File: src/rtl/mgt_tx_port_pkg.sv
// Shared definitions for the MGT transmit port: flit geometry, port codes and
// the arbiter source selector.
package mgt_tx_port_pkg;

  localparam int unsigned FLIT_SIZE            = 82;
  localparam int unsigned VALID_BIT            = 81;
  localparam int unsigned DEFAULT_INIT_CREDITS = 16;

  typedef enum logic [2:0] {
    DIR_INJECT = 3'd0,
    DIR_XPOS   = 3'd1,
    DIR_XNEG   = 3'd2,
    DIR_YPOS   = 3'd3,
    DIR_YNEG   = 3'd4,
    DIR_ZPOS   = 3'd5,
    DIR_ZNEG   = 3'd6,
    DIR_EJECT  = 3'd7
  } dir_e;

  typedef enum logic {
    SRC_SW  = 1'b0,
    SRC_INJ = 1'b1
  } src_e;

endpackage

File: src/rtl/mgt_tx_port_fifo.sv
// Power-of-two synchronous FIFO with fall-through read data; a push into a
// full FIFO is accepted when a pop happens in the same cycle.
module tx_fifo #(
  parameter  int unsigned WIDTH = 82,
  parameter  int unsigned DEPTH = 4,
  localparam int unsigned AW    = (DEPTH > 1) ? $clog2(DEPTH) : 1,
  localparam int unsigned CW    = $clog2(DEPTH) + 1
) (
  input  logic             clk,
  input  logic             rst,
  input  logic             push,
  input  logic [WIDTH-1:0] din,
  input  logic             pop,
  output logic [WIDTH-1:0] dout,
  output logic             full,
  output logic             empty,
  output logic [CW-1:0]    count
);

  logic [WIDTH-1:0] mem [DEPTH];
  logic [AW-1:0]    wr_ptr;
  logic [AW-1:0]    rd_ptr;
  logic             do_push;
  logic             do_pop;

  assign full    = (count == CW'(DEPTH));
  assign empty   = (count == '0);
  assign do_pop  = pop && !empty;
  assign do_push = push && (!full || do_pop);
  assign dout    = mem[rd_ptr];

  always_ff @(posedge clk or negedge rst) begin
    if (!rst) begin
      wr_ptr <= '0;
      rd_ptr <= '0;
      count  <= '0;
    end else begin
      if (do_push) wr_ptr <= wr_ptr + AW'(1);
      if (do_pop)  rd_ptr <= rd_ptr + AW'(1);
      count <= count + CW'(do_push) - CW'(do_pop);
    end
  end

  always_ff @(posedge clk) begin
    if (do_push) mem[wr_ptr] <= din;
  end

endmodule

File: src/rtl/mgt_tx_port.sv
// MGT transmit port: merges switch and inject flits into one credit-limited
// output stream with round-robin arbitration between the two sources.
module mgt_tx_port
  #(
  parameter int unsigned FLIT_SIZE    = mgt_tx_port_pkg::FLIT_SIZE,
  parameter int unsigned VALID_BIT    = mgt_tx_port_pkg::VALID_BIT,
  parameter int unsigned SW_Q_DEPTH   = 4,
  parameter int unsigned INJ_Q_DEPTH  = 4,
  parameter int unsigned INIT_CREDITS = mgt_tx_port_pkg::DEFAULT_INIT_CREDITS,
  parameter int unsigned CREDIT_W     = 8
) (
  input  logic                 clk,
  input  logic                 rst,
  input  logic [FLIT_SIZE-1:0] sw_flit,
  input  logic                 sw_valid,
  output logic                 sw_afull,
  input  logic [FLIT_SIZE-1:0] inject_flit,
  input  logic                 inject_valid,
  output logic                 inject_avail,
  input  logic                 credit_return,
  output logic [FLIT_SIZE-1:0] out_flit,
  output logic                 out_valid,
  output logic [CREDIT_W-1:0]  credit_count,
  output logic [1:0]           err
);
  import mgt_tx_port_pkg::*;

  localparam int unsigned SW_CW  = $clog2(SW_Q_DEPTH) + 1;
  localparam int unsigned INJ_CW = $clog2(INJ_Q_DEPTH) + 1;
  localparam logic [CREDIT_W-1:0] INIT_CNT = CREDIT_W'(INIT_CREDITS);

  if (VALID_BIT >= FLIT_SIZE || SW_Q_DEPTH < 4 || INJ_Q_DEPTH < 2 ||
      (SW_Q_DEPTH & (SW_Q_DEPTH - 1)) != 0 ||
      (INJ_Q_DEPTH & (INJ_Q_DEPTH - 1)) != 0 ||
      (64'd1 << CREDIT_W) <= 64'(INIT_CREDITS)) begin : g_bad_params
    $error("mgt_tx_port: illegal parameterisation");
  end

  logic [FLIT_SIZE-1:0] sw_dout;
  logic [FLIT_SIZE-1:0] inj_dout;
  logic                 sw_full;
  logic                 sw_empty;
  logic [SW_CW-1:0]     sw_count;
  logic                 inj_full;
  logic                 inj_empty;
  logic [INJ_CW-1:0]    inj_count;
  logic                 unused_inj_count;
  logic                 inj_push;
  logic                 credit_ok;
  logic                 sw_elig;
  logic                 inj_elig;
  logic                 grant_sw;
  logic                 grant_inj;
  logic                 send;
  src_e                 rr;

  assign unused_inj_count = ^inj_count;

  assign inject_avail = !inj_full;
  assign inj_push     = inject_valid && inject_avail;
  assign sw_afull     = (32'(sw_count) >= SW_Q_DEPTH - 32'd2);

  tx_fifo #(.WIDTH(FLIT_SIZE), .DEPTH(SW_Q_DEPTH)) u_sw_fifo (
    .clk   (clk),
    .rst   (rst),
    .push  (sw_valid),
    .din   (sw_flit),
    .pop   (grant_sw),
    .dout  (sw_dout),
    .full  (sw_full),
    .empty (sw_empty),
    .count (sw_count)
  );

  tx_fifo #(.WIDTH(FLIT_SIZE), .DEPTH(INJ_Q_DEPTH)) u_inj_fifo (
    .clk   (clk),
    .rst   (rst),
    .push  (inj_push),
    .din   (inject_flit),
    .pop   (grant_inj),
    .dout  (inj_dout),
    .full  (inj_full),
    .empty (inj_empty),
    .count (inj_count)
  );

  assign credit_ok = (credit_count != '0);
  assign sw_elig   = !sw_empty && credit_ok;
  assign inj_elig  = !inj_empty && credit_ok;

  always_comb begin
    grant_sw  = 1'b0;
    grant_inj = 1'b0;
    if (sw_elig && inj_elig) begin
      if (rr == SRC_SW) grant_sw  = 1'b1;
      else              grant_inj = 1'b1;
    end else begin
      grant_sw  = sw_elig;
      grant_inj = inj_elig;
    end
  end

  assign send = grant_sw || grant_inj;

  always_ff @(posedge clk or negedge rst) begin
    if (!rst) begin
      out_flit     <= '0;
      out_valid    <= 1'b0;
      credit_count <= INIT_CNT;
      rr           <= SRC_SW;
      err          <= '0;
    end else begin
      out_valid <= send;
      if (grant_sw)       out_flit <= sw_dout;
      else if (grant_inj) out_flit <= inj_dout;
      else                out_flit <= '0;

      // Priority always passes to the source that did not send this cycle.
      if (send) rr <= grant_sw ? SRC_INJ : SRC_SW;

      if (credit_return && !send) begin
        if (credit_count == INIT_CNT) err[1] <= 1'b1;
        else                          credit_count <= credit_count + CREDIT_W'(1);
      end else if (send && !credit_return) begin
        credit_count <= credit_count - CREDIT_W'(1);
      end

      if (sw_valid && sw_full && !grant_sw) err[0] <= 1'b1;
    end
  end

endmodule

File: config.mk
export PLATFORM = ihp-sg13g2
export DESIGN_NAME = mgt_tx_port
export DESIGN_NICKNAME = d
export VERILOG_FILES = /design/src/rtl/mgt_tx_port_pkg.sv /design/src/rtl/mgt_tx_port_fifo.sv /design/src/rtl/mgt_tx_port.sv
export SDC_FILE = /design/constraint.sdc
export NUM_CORES = 1
export LEC_CHECK = 0
export ABC_AREA = 1
export BUFFER_PORTS_ARGS = -buffer_cell sg13g2_buf_2
export CAP_MARGIN = 40
export CELL_PAD_IN_SITES_DETAIL_PLACEMENT = 0
export CELL_PAD_IN_SITES_GLOBAL_PLACEMENT = 2
export CORE_MARGIN = 22
export CORE_UTILIZATION = 43
export CTS_BUF_LIST = sg13g2_buf_16
export DETAILED_ROUTE_END_ITERATION = 10
export HOLD_SLACK_MARGIN = 0.15
export PLACE_DENSITY_LB_ADDON = 0.25
export SLEW_MARGIN = 20
export SYNTH_ARGS = -nofsm -noshare
export SYNTH_HDL_FRONTEND = slang
export SYNTH_SLANG_ARGS = --single-unit
File: constraint.sdc
create_clock -name clk -period 2.3 [get_ports clk]
set_input_delay 0.46 -clock clk [delete_from_list [all_inputs] [get_ports clk]]
set_output_delay 0.46 -clock clk [all_outputs]
set_load 0.01 [all_outputs]
Yosys cells after proc, flatten, opt, wreduce, memory -nomap -nowiden --
Memory sizes are Yosys's and may differ from the RTL's. Index checks and enable logic that the tools add are counted.
Operators by class: reduce and logical (&&, ||, !) cells 28, equality and inequality tests 4, magnitude comparators 1, $add $sub $neg 10, muxes and demuxes 14
Operators with widths (count):
- $mux 82 | 2
- $mux 8 | 3
- $logic_and 1x1->1 | 12
- $mux 1 | 9
- $add 2x1->2 const B | 4
- $add 8x1->8 const B | 1
- $eq 8x5->1 const B | 1
- $reduce_bool 8->1 | 1
- $sub 8x1->8 const B | 1
- $logic_not 1->1 | 7
- $add 3x1->3 | 2
- $eq 3x3->1 const B | 2
- $logic_not 3->1 | 2
- $sub 3x1->3 | 2
- $reduce_and 2->1 | 2
- $ge 3x2->1 const B | 1
- $logic_or 1x1->1 | 3
- $ne 2x2->1 const B | 1
- $reduce_bool 2->1 | 1
Word-level totals: memories kept 2, word-level logic and storage cells 71, output and inout port bits 95, RAM bits 656, bits of input ports 169, register bits after elaboration 108
Memory list:
- u_inj_fifo.mem | depth 4, width 82, read ports 1, clocked after memory_dff 0, write ports 1, RTL line mgt_tx_port_fifo.sv:20 | logic [WIDTH-1:0] mem [DEPTH];
- u_sw_fifo.mem | depth 4, width 82, read ports 1, clocked after memory_dff 0, write ports 1, RTL line mgt_tx_port_fifo.sv:20

Logic depth before layout (Yosys ltp) --
Gate-level depths: netlist of run 1.
depth after elaboration 10, depth in mapped cells 21

Cells and area by module --
Synthesis of run 1 repeated with hierarchy kept, for this count alone.
Unflattened totals: cell total of the unflattened synthesis 3755, area, all modules 64174.6 µm²
By module, submodules not included:
- tx_fifo | instances 2, sequential area each 16411.2 µm², cells each 1655, area each 28426.7 µm²
- mgt_tx_port | instances 1, sequential area each 4604.9 µm², cells each 445, area each 7321.1 µm²

Least setup slack after synthesis of run 1 --
No wires, ideal clock.
path type register -> register, start point reg credit_count[2], end point reg credit_count[7], stages on the path, launching flop included 18, setup slack 0.723 ns, buffers on the path 4, data arrival time 1.457 ns, setup time 0.120 ns, required time 2.180 ns, cell sequence dfrbpq_1 -> buf_8 -> nor2_2 -> nand2_2 -> nor3_2 -> inv_2 -> nand2_2 -> buf_8 -> nand3_1 -> buf_8 -> buf_16 -> xnor2_1 -> nand3_1 -> nand2_2 -> nand2b_2 -> nor2b_2 -> nor2b_2 -> nor2_2
On the way: word-level cells in the longest chain between the ends 9, elaborated cells on any way between the ends 19, those cells by class 2 x add/sub; 2 x eq/ne; 5 x mux; 10 x reduce/logical
RTL lines:
- start, declared | RTL line mgt_tx_port.sv:23 | output logic [CREDIT_W-1:0] credit_count,
- start signal, assigned | RTL line mgt_tx_port.sv:123 | else credit_count <= credit_count + CREDIT_W'(1);
- start signal, assigned | RTL line mgt_tx_port.sv:125 | credit_count <= credit_count - CREDIT_W'(1);
- $reduce_bool 8->1 | RTL line mgt_tx_port.sv:87 | assign credit_ok = (credit_count != '0);
- $logic_and 1x1->1 (on tied branches) | RTL line mgt_tx_port.sv:88, mgt_tx_port.sv:89
- $logic_and 1x1->1 | RTL line mgt_tx_port.sv:94 | if (sw_elig && inj_elig) begin
- $mux 1 | RTL line mgt_tx_port.sv:94
- $logic_or 1x1->1 | RTL line mgt_tx_port.sv:103 | assign send = grant_sw || grant_inj;
- $logic_not 1->1 | RTL line mgt_tx_port.sv:121 | if (credit_return && !send) begin
- $logic_and 1x1->1 | RTL line mgt_tx_port.sv:121
- $ne 2x2->1 (no source line) or $reduce_bool 2->1 (tied branches)
- $reduce_and 2->1 (no source line)
Several ways; a longest one is shown, not always the timed one. The select of a mux whose other input is x is not followed. A chain may end at the register's enable or synchronous reset.

Worst setup path in the final report of run 1 --
start point reg credit_count[3], end point mem u_sw_fifo.mem[2][60]
On the way: word-level cells in the longest chain between the ends 9, elaborated cells on any way between the ends 10, those cells by class 3 x mux; 7 x reduce/logical
RTL lines:
- $reduce_bool 8->1 * | RTL line mgt_tx_port.sv:87
- $logic_and 1x1->1 (on tied branches) | RTL line mgt_tx_port.sv:88, mgt_tx_port.sv:89
- $logic_and 1x1->1 | RTL line mgt_tx_port.sv:94
- $mux 1 * | RTL line mgt_tx_port.sv:94
- $logic_and 1x1->1 * | RTL line mgt_tx_port_fifo.sv:28 | assign do_pop = pop && !empty;
- $logic_or 1x1->1 * | RTL line mgt_tx_port_fifo.sv:29 | assign do_push = push && (!full || do_pop);
- $logic_and 1x1->1 * | RTL line mgt_tx_port_fifo.sv:29
- $mux 1 * | RTL line mgt_tx_port_fifo.sv:45 | if (do_push) mem[wr_ptr] <= din;
- $mux 1 (not written as such) * | RTL line mgt_tx_port_fifo.sv:45
- end, declared | RTL line mgt_tx_port_fifo.sv:20
Mark *: on every way between the ends. The rest lies on a longest branch, timed or not.

==> metrics.yaml, run 1 <==
cts.htree.levels: 4
p_sw_mw: 14.53
status: "complete, but fails checks"
fin_setup_tns_ns: 0
power_density_mw_per_mm2: 714.1
num_tap_cells: 0
post-cts-setup-buffers: 0
cts_buffer_depth: 3
cts_tree: "built"
die_area_mm2: 0.1791
cts_buffers: 113
areaGrowthSynthToFinish_pct: 22.47
yosys.area_share.simple: 0.1372
grt_pass1_vias: 28010
yosys.area.top_type_share: 0.6056
fin_crit_sh: 0.8057
drt-metal2-wl_mm: 66.47
drv_fanout: 1
cts-resized-gates: 0
track_usage: 0.09175
cp-end-kind: "flip-flop"
routed_wl_mm: 127.1
wl_metal3_mm: 59.50
synth-xor-area-share: 0.006341
ios: 264
whs_path_depth: 1
pwr-share-clk: 0.204
rr_endpoint: "u_sw_fifo.mem[2][60]"
wl_metal4_mm: 1.147
crit_path_top_delay_cell: "dfrbpq_1"
fmax_mhz: 539.6
worstSetupPathType: "flip-flop to flip-flop"
cts.sinks: 764
initial_core_util: 0.4318
synth_comb_area_leader: "compound AO/OA/AOI/OAI gates"
setup_viol: 0
drc: 0
fin_crit_ns: 1.853
die_h_um: 423.1
synth_compound_area_frac: 0.1549
yosysSeqAreaShare: 0.6056
r2r_cells: 14
crit_path_start_kind: "flip-flop"
hold_violations: 0
synth.area.top_cells: "dfrbpq_1 61%, o21ai_1 11%, nand2_1 7.9%"
leakagePower_nw: 4615
io_buffers: 263
synth_seq_cells: 764
tightest_slew_ns: 0.6758
fin_hold_ws_ns: 0.2812
skew_ns: 0.01174
wire_per_inst_um: 25.33
maxCapViolCount: 0
cts_hold_buf: 0
antenna_found_initial: 0
synthCells: 3809
rsz0062_at_grt: "false"
viasPerCell: 5.263
fin_nets: 5188
n_antenna_cell: 0
cp.arrival_ns: 2.06
num_rows: 100
synth.most_common_cell: "dfrbpq_1"
coreArea_mm2: 0.1432
p_comb_frac: 0.268
syn-mean-instance-area_um2: 16.23
max_slew_margin: 0.7305
min-delay-start: "u_sw_fifo.wr_ptr[0]"
worstPathRequired_ns: 2.51
internal-power_mw: 39.53
place_hpwl_mm: 99.95
synth_warnings: 1
insertion_delay_ns: 0.35
holdPathEnd: "u_sw_fifo.wr_ptr[0]"
synth_top_cell_by_area: "dfrbpq_1"
route.vias.total: 26410
drive_gt1_frac: 0.1014
synth_common_cells: "764 x dfrbpq_1, 750 x o21ai_1, 685 x inv_1"
drt_iter0_markers: 950
grt_start_max_net_pins: 17
cts_root_buf: "buf_16"
swShare: 0.2687
synthMuxAreaShare: 0
grt_pass1_wl_mm: 193.2
cp_max_fo: 8
clk_pin_slew_ns: 0.02
dr.pass1.iters: 4
power.share.sequential: 0.528
rrSetupSlack_ns: 0.45
cpPeakStageDelay_ns: 0.21
violations: "fanout limit"
hp-class: "flip-flop to flip-flop"
finalWeightedCongestion: 0.5039
cp_cell_sequence: "inv_2 > nand2_1 > nor3_2 > inv_2 > nand2_2 > nand3_1 > nand2_2 > inv_1 > nand3_1 > buf_2 > buf_1 > buf_1 > nand2_1 > o21ai_1"
chipWidth_um: 423.1
r2r-start: "credit_count[3]"
antenna_left: 0
slew_violations: 0
synth_cell_types: 26
grt-ovfl-total: 0
ys.flop_type: "dfrbpq_1"
peakVddDrop_uv: 20880
syn-cell-area_mm2: 0.06181
## power by group through the flow
stage | Sequential [mW] | Combinational [mW] | Clock [mW]
finish | 28.6 | 14.5 | 11.0
global route | 29.0 | 16.6 | 11.6
CTS | 28.6 | 14.7 | 11.1
detailed placement | 28.7 | 14.7 | 0
global placement | 28.6 | 14.5 | 0
floorplan | 28.3 | 9.37 | 0
## per-layer routing
| metal | global-route usage | part of all wire |
|---|---|---|
| Metal2 | 0.2130 | 0.52 |
| Metal3 | 0.1585 | 0.47 |
| Metal4 | 0.0002816 | 0.0090 |
| Metal5 | 0 | 0 |
## area by class of cell
| class | count | area, um2 |
|---|---|---|
| Timing Repair Buffer | 694 | 6142 |
| Sequential cell | 764 | 37430 |
| Inverter | 692 | 3783 |
| Tie cell | 656 | 4761 |
| Multi-Input combinational cell | 2098 | 18450 |
| Clock buffer | 113 | 5126 |
| Clock inverter | 1 | 10.89 |
| Fill cell | 8207 | 67450 |
## worst max path at each step
stage / slack [ns] / to / cells past startpoint / from
after global routing: 0.21 / u_sw_fifo.mem[2][60] / 14 / credit_count[2]
after detailed placement: 0.42 / u_sw_fifo.mem[2][57] / 14 / credit_count[3]
after floorplan: 0.72 / credit_count[7] / 17 / credit_count[2]
final: 0.45 / u_sw_fifo.mem[2][60] / 14 / credit_count[3]
after CTS: 0.39 / u_sw_fifo.mem[2][60] / 14 / credit_count[3]
after global placement: 0.48 / u_sw_fifo.mem[2][54] / 14 / credit_count[2]
## worst max-delay path: cells and delay by family, from the launching register on
kind,cells,cell delay (ns)
compound gates,1,0.05
flops,1,0.21
buf+inv,6,0.76
simple gates,7,0.68
## registers in the layout (all words and copies together) (netlist names), 2 cells and up
register,cells
err,2
u_sw_fifo.wr_ptr,2
credit_count,8
u_inj_fifo.count,3
u_sw_fifo.mem,328
u_sw_fifo.count,3
out_flit,82
u_inj_fifo.wr_ptr,2
u_inj_fifo.rd_ptr,2
u_sw_fifo.rd_ptr,2
u_inj_fifo.mem,328
## cells in the final DEF (no fill, tap or decap)
cell type  instances
a21oi_1           11
a22oi_1          246
buf_1            334
buf_16           114
buf_2            321
buf_4             15
buf_8             23
dfrbpq_1         764
inv_1            685
inv_2              6
inv_4              2
nand2_1          672
nand2_2           16
nand2b_1         168
nand2b_2           1
nand3_1          178
nor2_1            13
nor2_2             7
nor2b_1            2
nor2b_2            2
nor3_1             3
nor3_2             2
o21ai_1          750
tiehi            656
xnor2_1           23
xor2_1             4
## per-stage QoR
step / instance area [um2] / utilization / instances / setup slack [ns] / total power, mW
after floorplan: 66570 / - / 4464 / 0.7234 / 37.66
after global placement: 70570 / 0.4929 / 4904 / 0.4832 / 43.11
after detailed placement: 70570 / 0.4929 / 4904 / 0.4209 / 43.37
after CTS: 75700 / 0.5288 / 5018 / 0.3864 / 54.47
after global routing: 75700 / 0.5288 / 5018 / 0.2078 / 57.22
final: 75700 / 0.5288 / 5018 / 0.4468 / 54.06
## cells by family after synthesis
logic type,after synthesis
AO/OA/AOI/OAI,1007
other,1
buffers and inverters,946
flip-flops,764
AND/OR/NAND/NOR,1064
XOR/XNOR,27
Note: power is estimated with default switching activity, not from simulation.
==> run 2: changes to the inputs <==
CORE_UTILIZATION = 36   (was 43)
clock period = 1.7 ns   (was 2.3 ns; I/O delays follow)
==> metrics.yaml, run 2 (same netlist as run 1, synthesis figures left out) <==
fin_ws_ns: 0.1349  # -0.3119 ns
fin_nets: 5310  # +2.4%
drt_iter0_markers: 887  # -6.6%
worstSetupPathType: "flip-flop to flip-flop"
holdPathEnd: "u_inj_fifo.mem[0][54]"
hp-class: "primary input to flip-flop"
grt_start_max_net_pins: 17  # unchanged
hold_violations: 0  # unchanged
dpl.cell_count: 4950  # +0.94%
final_cell_mix: "762 x dfrbpq_1, 750 x o21ai_1, 685 x inv_1"
ios: 264  # unchanged
finalWeightedCongestion: 0.4951  # -1.7%
grt_pass1_vias: 28090  # +0.29%
rr_endpoint: "credit_count[7]"
maxCapViolCount: 0  # unchanged
fin_crit_ns: 1.565  # -0.2881 ns
track_usage: 0.08322  # -0.008528
finalPower_mw: 74.48  # +38%
rrSetupSlack_ns: 0.13  # -0.31 ns
grt-ovfl-total: 0  # unchanged
n_antenna_cell: 0  # unchanged
violations: "fanout limit"
rsz0062_at_grt: "true"
layout_commonest_cell: "dfrbpq_1"
r2r_cells: 18  # +4
reg_top3: "u_inj_fifo.mem (328), u_sw_fifo.mem (328), out_flit (82)"
clk_pin_slew_ns: 0.03  # about the same
coreArea_mm2: 0.1707  # +19%
insertion_delay_ns: 0.36  # about the same
drv_fanout: 1  # unchanged
fin_area_mm2: 0.07801  # +3.0%
viasPerCell: 5.200  # -1.2%
route.vias.total: 26730  # +1.2%
fmax_mhz: 638.9  # +18%
antenna_found_initial: 0  # unchanged
crit_path_start_kind: "flip-flop"
internal-power_mw: 54.32  # +37%
leakagePower_nw: 6204  # +34%
dpl-instance-area_mm2: 0.07151  # +1.3%
max_slew_margin: 0.8712  # +0.1407
status: "complete, but fails checks"
wire_per_inst_um: 26.59  # +5.0%
cp.arrival_ns: 1.81  # -0.25 ns
min-delay-start: "inject_flit[54]"
whs_path_depth: 3  # +2
place_hpwl_mm: 106.4  # +6.5%
cp-end-kind: "flip-flop"
peakVddDrop_uv: 28880  # +38%
initial_core_util: 0.3622  # -0.06962
p_comb_frac: 0.280  # +0.012
power.share.sequential: 0.519  # -0.009
drc: 0  # unchanged
cts.sinks: 764  # unchanged
cts_buffer_depth: 3  # unchanged
power_density_mw_per_mm2: 954.8  # +34%
r2r-start: "credit_count[0]"
num_rows: 109  # +9.0%
tightest_slew_ns: 0.3229  # -0.3529 ns
pre_cts_slack_ns: -0.07156  # -0.4925 ns
chipWidth_um: 458.4  # +8.3%
slew_violations: 0  # unchanged
cts_tree: "built"
instances_no_fill: 5140  # +2.4%
die_h_um: 458.4  # +8.3%
swShare: 0.2706  # +0.001871
skew_ns: 0.01007  # -0.001675 ns
die_area_mm2: 0.2101  # +17%
io_buffers: 263  # unchanged
areaGrowthSynthToFinish_pct: 26.20
num_tap_cells: 0  # unchanged
cp_max_fo: 8  # unchanged
cts_root_buf: "buf_16"
p_sw_mw: 20.15  # +39%
dr.pass1.iters: 6  # +2
fin_hold_ws_ns: 0.2439  # -0.03726 ns
routed_wl_mm: 136.7  # +7.5%
fin_crit_sh: 0.9206  # +0.1149
cts_buffers: 113  # unchanged
worstPathRequired_ns: 1.94  # -0.57 ns
grt_pass1_wl_mm: 201.6  # +4.3%
cts.htree.levels: 4  # unchanged
drive_gt1_frac: 0.1208  # +0.01938
pwr-share-clk: 0.201  # -0.003
setup_viol: 0  # unchanged
antenna_left: 0  # unchanged
-- run 2: stage by stage --
step | setup TNS (ns) | utilization
after floorplan | 0 | -
after global placement | 0 | 0.4188
after detailed placement | -0.5137 | 0.4190
after CTS | 0 | 0.4549
after global routing | -0.1712 | 0.4571
final | 0 | 0.4571
-- run 2: worst max-delay path by stage --
stage                    start                   end  slack [ns]
2_1_floorplan  credit_count[2]       credit_count[7]        0.12
3_5_place_dp   credit_count[5]  u_sw_fifo.mem[0][32]       -0.07
6_report       credit_count[0]       credit_count[7]        0.13
3_3_place_gp   credit_count[5]  u_sw_fifo.mem[0][33]        0.08
5_1_grt        credit_count[6]   u_sw_fifo.mem[2][8]       -0.02
4_1_cts        credit_count[7]  u_sw_fifo.mem[2][23]        0.01
-- run 2: timing repair --
| action | 4_1_cts | 5_1_grt |
|---|---|---|
| hold buffers | 60 | 8 |
| endpoints found under the hold margin | 171 | 9 |
| setup buffers | 0 | 8 |
| endpoints found under the setup margin | 21 | 190 |
| resized for setup | 5 | 38 |
| pin swaps | 0 | 8 |
-- run 2: layout make-up --
class	count	area, um2
repair buffers	816	8430
inverters	692	3783
clock inverters	1	10.89
tie cells	656	4761
flip-flops and latches	764	37430
clock buffers	113	5126
fillers	10370	92670
multi-input cells	2098	18470
-- run 2: power by group through the flow --
stage	clock network (mW)	registers, mW	logic [mW]
2_1_floorplan	0	38.3	12.7
6_report	15.0	38.7	20.8
4_1_cts	15.2	38.7	21.1
3_5_place_dp	0	38.9	20.9
5_1_grt	15.9	39.3	23.8
3_3_place_gp	0	38.8	20.7
-- run 2: metal layers --
metal	GRT usage	wire (um)	up-vias
Metal1	-	-	14810
Metal2	0.1857	69370	11730
Metal3	0.1496	66090	192
Metal4	0.0004768	1198	0
Metal5	0	0	-
-- run 2: critical path, stage by stage (launching register included) --
cell	delay (ns)
dfrbpq_2	0.19
nor2_2	0.06
nand2_2	0.06
nor3_2	0.15
inv_2	0.06
nand2_2	0.05
nand3_1	0.12
buf_8	0.12
buf_1	0.07
nor2_2	0.05
inv_1	0.04
nand2_2	0.05
nand2_2	0.06
nand3_1	0.07
nand3_1	0.11
nand2_2	0.06
nor2b_2	0.04
nor2b_2	0.05
nor2_2	0.03
==> run 3: changes to the inputs <==
CORE_UTILIZATION = 37   (was 36)
SYNTH_HIERARCHICAL = 1   (was not set)
==> metrics.yaml, run 3 <==
drt-metal2-wl_mm: 71.83  # +3.6%
rsz0062_at_grt: "true"
r2r_cells: 18  # unchanged
wl_metal3_mm: 68.87  # +4.2%
crit_path_start_kind: "flip-flop"
antenna_found_initial: 1  # +1
hp-class: "primary input to flip-flop"
instances_no_fill: 5237  # +1.9%
worstPathRequired_ns: 1.94  # about the same
reg_top3: "u_inj_fifo/mem (328), u_sw_fifo/mem (328), out_flit (82)"
hold_violations: 0  # unchanged
areaGrowthSynthToFinish_pct: 31.73
yosysSeqAreaShare: 0.5832  # -0.02237
rr_endpoint: "credit_count[6]"
cts_tree: "built"
cp-end-kind: "flip-flop"
swShare: 0.2744  # +0.003761
cp.depth: 18  # unchanged
synth_common_cells: "1,092 x nand2_1, 764 x dfrbpq_1, 746 x o21ai_1"
synth_top_cell_by_area: "dfrbpq_1"
cts_buffer_depth: 3  # unchanged
skew_ns: 0.008417  # -0.001651 ns
synth_warnings: 5  # +4
io_buffers: 263  # unchanged
fin_nets: 5407  # +1.8%
syn-mean-instance-area_um2: 17.09  # +5.3%
peakVddDrop_uv: 32600  # +13%
drive_gt1_frac: 0.1747  # +0.05390
wl_metal4_mm: 1.023  # -15%
crit_family: "simple AND/OR/NAND/NOR gates"
finalPower_mw: 79.15  # +6.3%
fin_crit_ns: 1.752  # +0.1866 ns
p_sw_mw: 21.71  # +7.7%
startpoint: "credit_count[1]"
die_area_mm2: 0.2120  # +0.92%
viasPerCell: 5.360  # +3.1%
dr.pass1.iters: 5  # -1
cts.htree.levels: 4  # unchanged
r2r-start: "credit_count[1]"
cp_max_fo: 6  # -2
drv_fanout: 1  # unchanged
insertion_delay_ns: 0.36  # about the same
rrSetupSlack_ns: -0.05  # -0.19 ns
synth_seq_cells: 764  # unchanged
routed_wl_mm: 141.7  # +3.7%
synth.most_common_cell: "nand2_1"
die_h_um: 460.5  # +0.46%
ys.flop_type: "dfrbpq_1"
coreArea_mm2: 0.1730  # +1.4%
internal-power_mw: 57.43  # +5.7%
maxCapViolCount: 0  # unchanged
grt_pass1_wl_mm: 209.0  # +3.7%
n_antenna_cell: 0  # unchanged
pwr-share-clk: 0.190  # -0.011
max_slew_margin: 0.8615  # -0.009722
cp_cell_sequence: "nor2_2 > nand2_2 > nor2b_2 > nand2_2 > buf_8 > o21ai_1 > buf_8 > nand2_2 > buf_1 > nand2_2 > nand2b_2 > nor2_2 > nand2_2 > nor3_2 > nand2_1 > o21ai_1 > nand2_1 > xnor2_1"
grt_start_max_net_pins: 17  # unchanged
crit_path_top_delay_cell: "dfrbpq_1"
path_common_cell: "nand2_2"
leakagePower_nw: 6109  # -1.5%
place_hpwl_mm: 108.6  # +2.0%
grt-ovfl-total: 0  # unchanged
synth_cell_types: 26  # unchanged
endpoint: "credit_count[6]"
yosys.area.top_type_share: 0.5832  # -0.02237
num_tap_cells: 0  # unchanged
tightest_slew_ns: 0.3473  # +0.02438 ns
drt_iter0_markers: 1060  # +20%
fin_hold_ws_ns: 0.2326  # -0.01135 ns
drc: 0  # unchanged
cpPeakStageDelay_ns: 0.18  # about the same
initial_core_util: 0.3709  # +0.008735
violations: "fanout limit, setup timing"
route.vias.total: 28070  # +5.0%
cts.sinks: 764  # unchanged
power.share.sequential: 0.490  # -0.029
crit_buf_inv: 3  # -1
chipWidth_um: 460.5  # +0.46%
antenna_left: 0  # unchanged
track_usage: 0.08484  # +0.001627
grt_pass1_vias: 29680  # +5.7%
status: "complete, but fails checks"
slew_violations: 0  # unchanged
power_density_mw_per_mm2: 936.1  # -2.0%
synth.area.top_cells: "dfrbpq_1 58%, nand2_1 12%, o21ai_1 11%"
cp.arrival_ns: 1.99  # +0.18 ns
setup_viol: 5  # +5
syn-cell-area_mm2: 0.06418  # +3.8%
fin_crit_sh: 1.030  # +0.1098
clk_pin_slew_ns: 0.03  # about the same
final_cell_mix: "992 x nand2_1, 760 x dfrbpq_1, 746 x o21ai_1"
fin_ws_ns: -0.05166  # -0.1866 ns
synthCells: 3755  # -1.4%
cts_root_buf: "buf_16"
fmax_mhz: 570.9  # -11%
cts_buffers: 113  # unchanged
finalWeightedCongestion: 0.4908  # -0.87%
p_comb_frac: 0.320  # +0.040
ios: 264  # unchanged
worstSetupPathType: "flip-flop to flip-flop"
layout_commonest_cell: "nand2_1"
num_rows: 110  # +0.92%
wire_per_inst_um: 27.06  # +1.8%
dpl.cell_count: 4988  # +0.77%
==> run 3: changes by cell type after synthesis, sizes merged, moves of 4 or more <==
| cell | before | now |
|---|---|---|
| a21oi | 11 | 336 |
| a22oi | 246 | 164 |
| buf | 254 | 278 |
| inv | 692 | 281 |
| nand2 | 688 | 1104 |
| nand2b | 169 | 8 |
| nand3 | 178 | 15 |
| o21ai | 750 | 746 |
==> run 3: repair_timing <==
item                                    CTS  global route
endpoints found under the setup margin   76           578
hold buffers                             32             0
cloned                                    0             0
pin swaps                                10            21
hold endpoints to repair                106             0
setup buffers                            46            73
resized for setup                        21           396
==> run 3: area by class of cell <==
cell class / instances / area (um2)
clock buffer: 113 / 5126
clock inverter: 1 / 10.89
fill: 10060 / 88490
inverter: 281 / 1553
multi-input combinational: 2430 / 20960
sequential: 764 / 37430
tie: 656 / 4761
timing repair buffer: 992 / 14710
==> run 3: cells by family after synthesis <==
| family | count (synthesis) | share of synthesized area |
|---|---|---|
| AND/OR/NAND/NOR | 1158 | 0.1334 |
| other | 2 | 0.0002262 |
| AO/OA/AOI/OAI | 1246 | 0.1808 |
| flip-flops | 764 | 0.5832 |
| XOR/XNOR | 26 | 0.005881 |
| buffers and inverters | 559 | 0.09638 |
==> run 3: worst min path at each step <==
stage,depth (start not counted),slack (ns),start,to
final,3,0.23,sw_flit[68],u_sw_fifo/mem[2][68]
after global routing,3,0.15,sw_flit[48],u_sw_fifo/mem[0][48]
after CTS,3,0.15,sw_flit[45],u_sw_fifo/mem[2][45]
after detailed placement,1,0.27,u_inj_fifo/wr_ptr[0],u_inj_fifo/wr_ptr[0]
after global placement,1,0.27,u_inj_fifo/wr_ptr[0],u_inj_fifo/wr_ptr[0]
after floorplan,1,0.26,u_sw_fifo/wr_ptr[0],u_sw_fifo/wr_ptr[0]
==> run 3: power by group through the flow <==
stage	registers, mW	logic [mW]	clock network [mW]
after floorplan	38.3	14.0	0
after global placement	38.9	22.3	0
after detailed placement	38.9	22.6	0
after CTS	38.7	22.9	15.2
after global routing	39.4	28.5	15.8
final	38.8	25.3	15.0
==> run 3: per-stage QoR <==
stage	util	cell area, um2	TNS (ns)	setup WS (ns)
floorplan	-	68940	0	0.02219
global placement	0.4290	74240	-1.035	-0.1805
detailed placement	0.4292	74270	-5.369	-0.2290
CTS	0.4643	80350	-0.1643	-0.07499
global route	0.4886	84550	-25.33	-0.1813
finish	0.4886	84550	-0.1231	-0.05166
==> run 3: per-layer routing <==
layer	part of all wire	global-route usage	vias up
Metal2	0.51	0.1878	12510
Metal3	0.49	0.1540	172
Metal5	0	0	-
Metal1	-	-	15380
Metal4	0.0072	0.0001382	0
==> run 3: worst register-to-register path, delay by kind of cell, from the launching register on <==
kind / cells / stage delay [ns]
buf+inv: 3 / 0.35
simple gates: 12 / 0.82
flops: 1 / 0.18
xor+xnor: 1 / 0.09
compound gates: 2 / 0.19
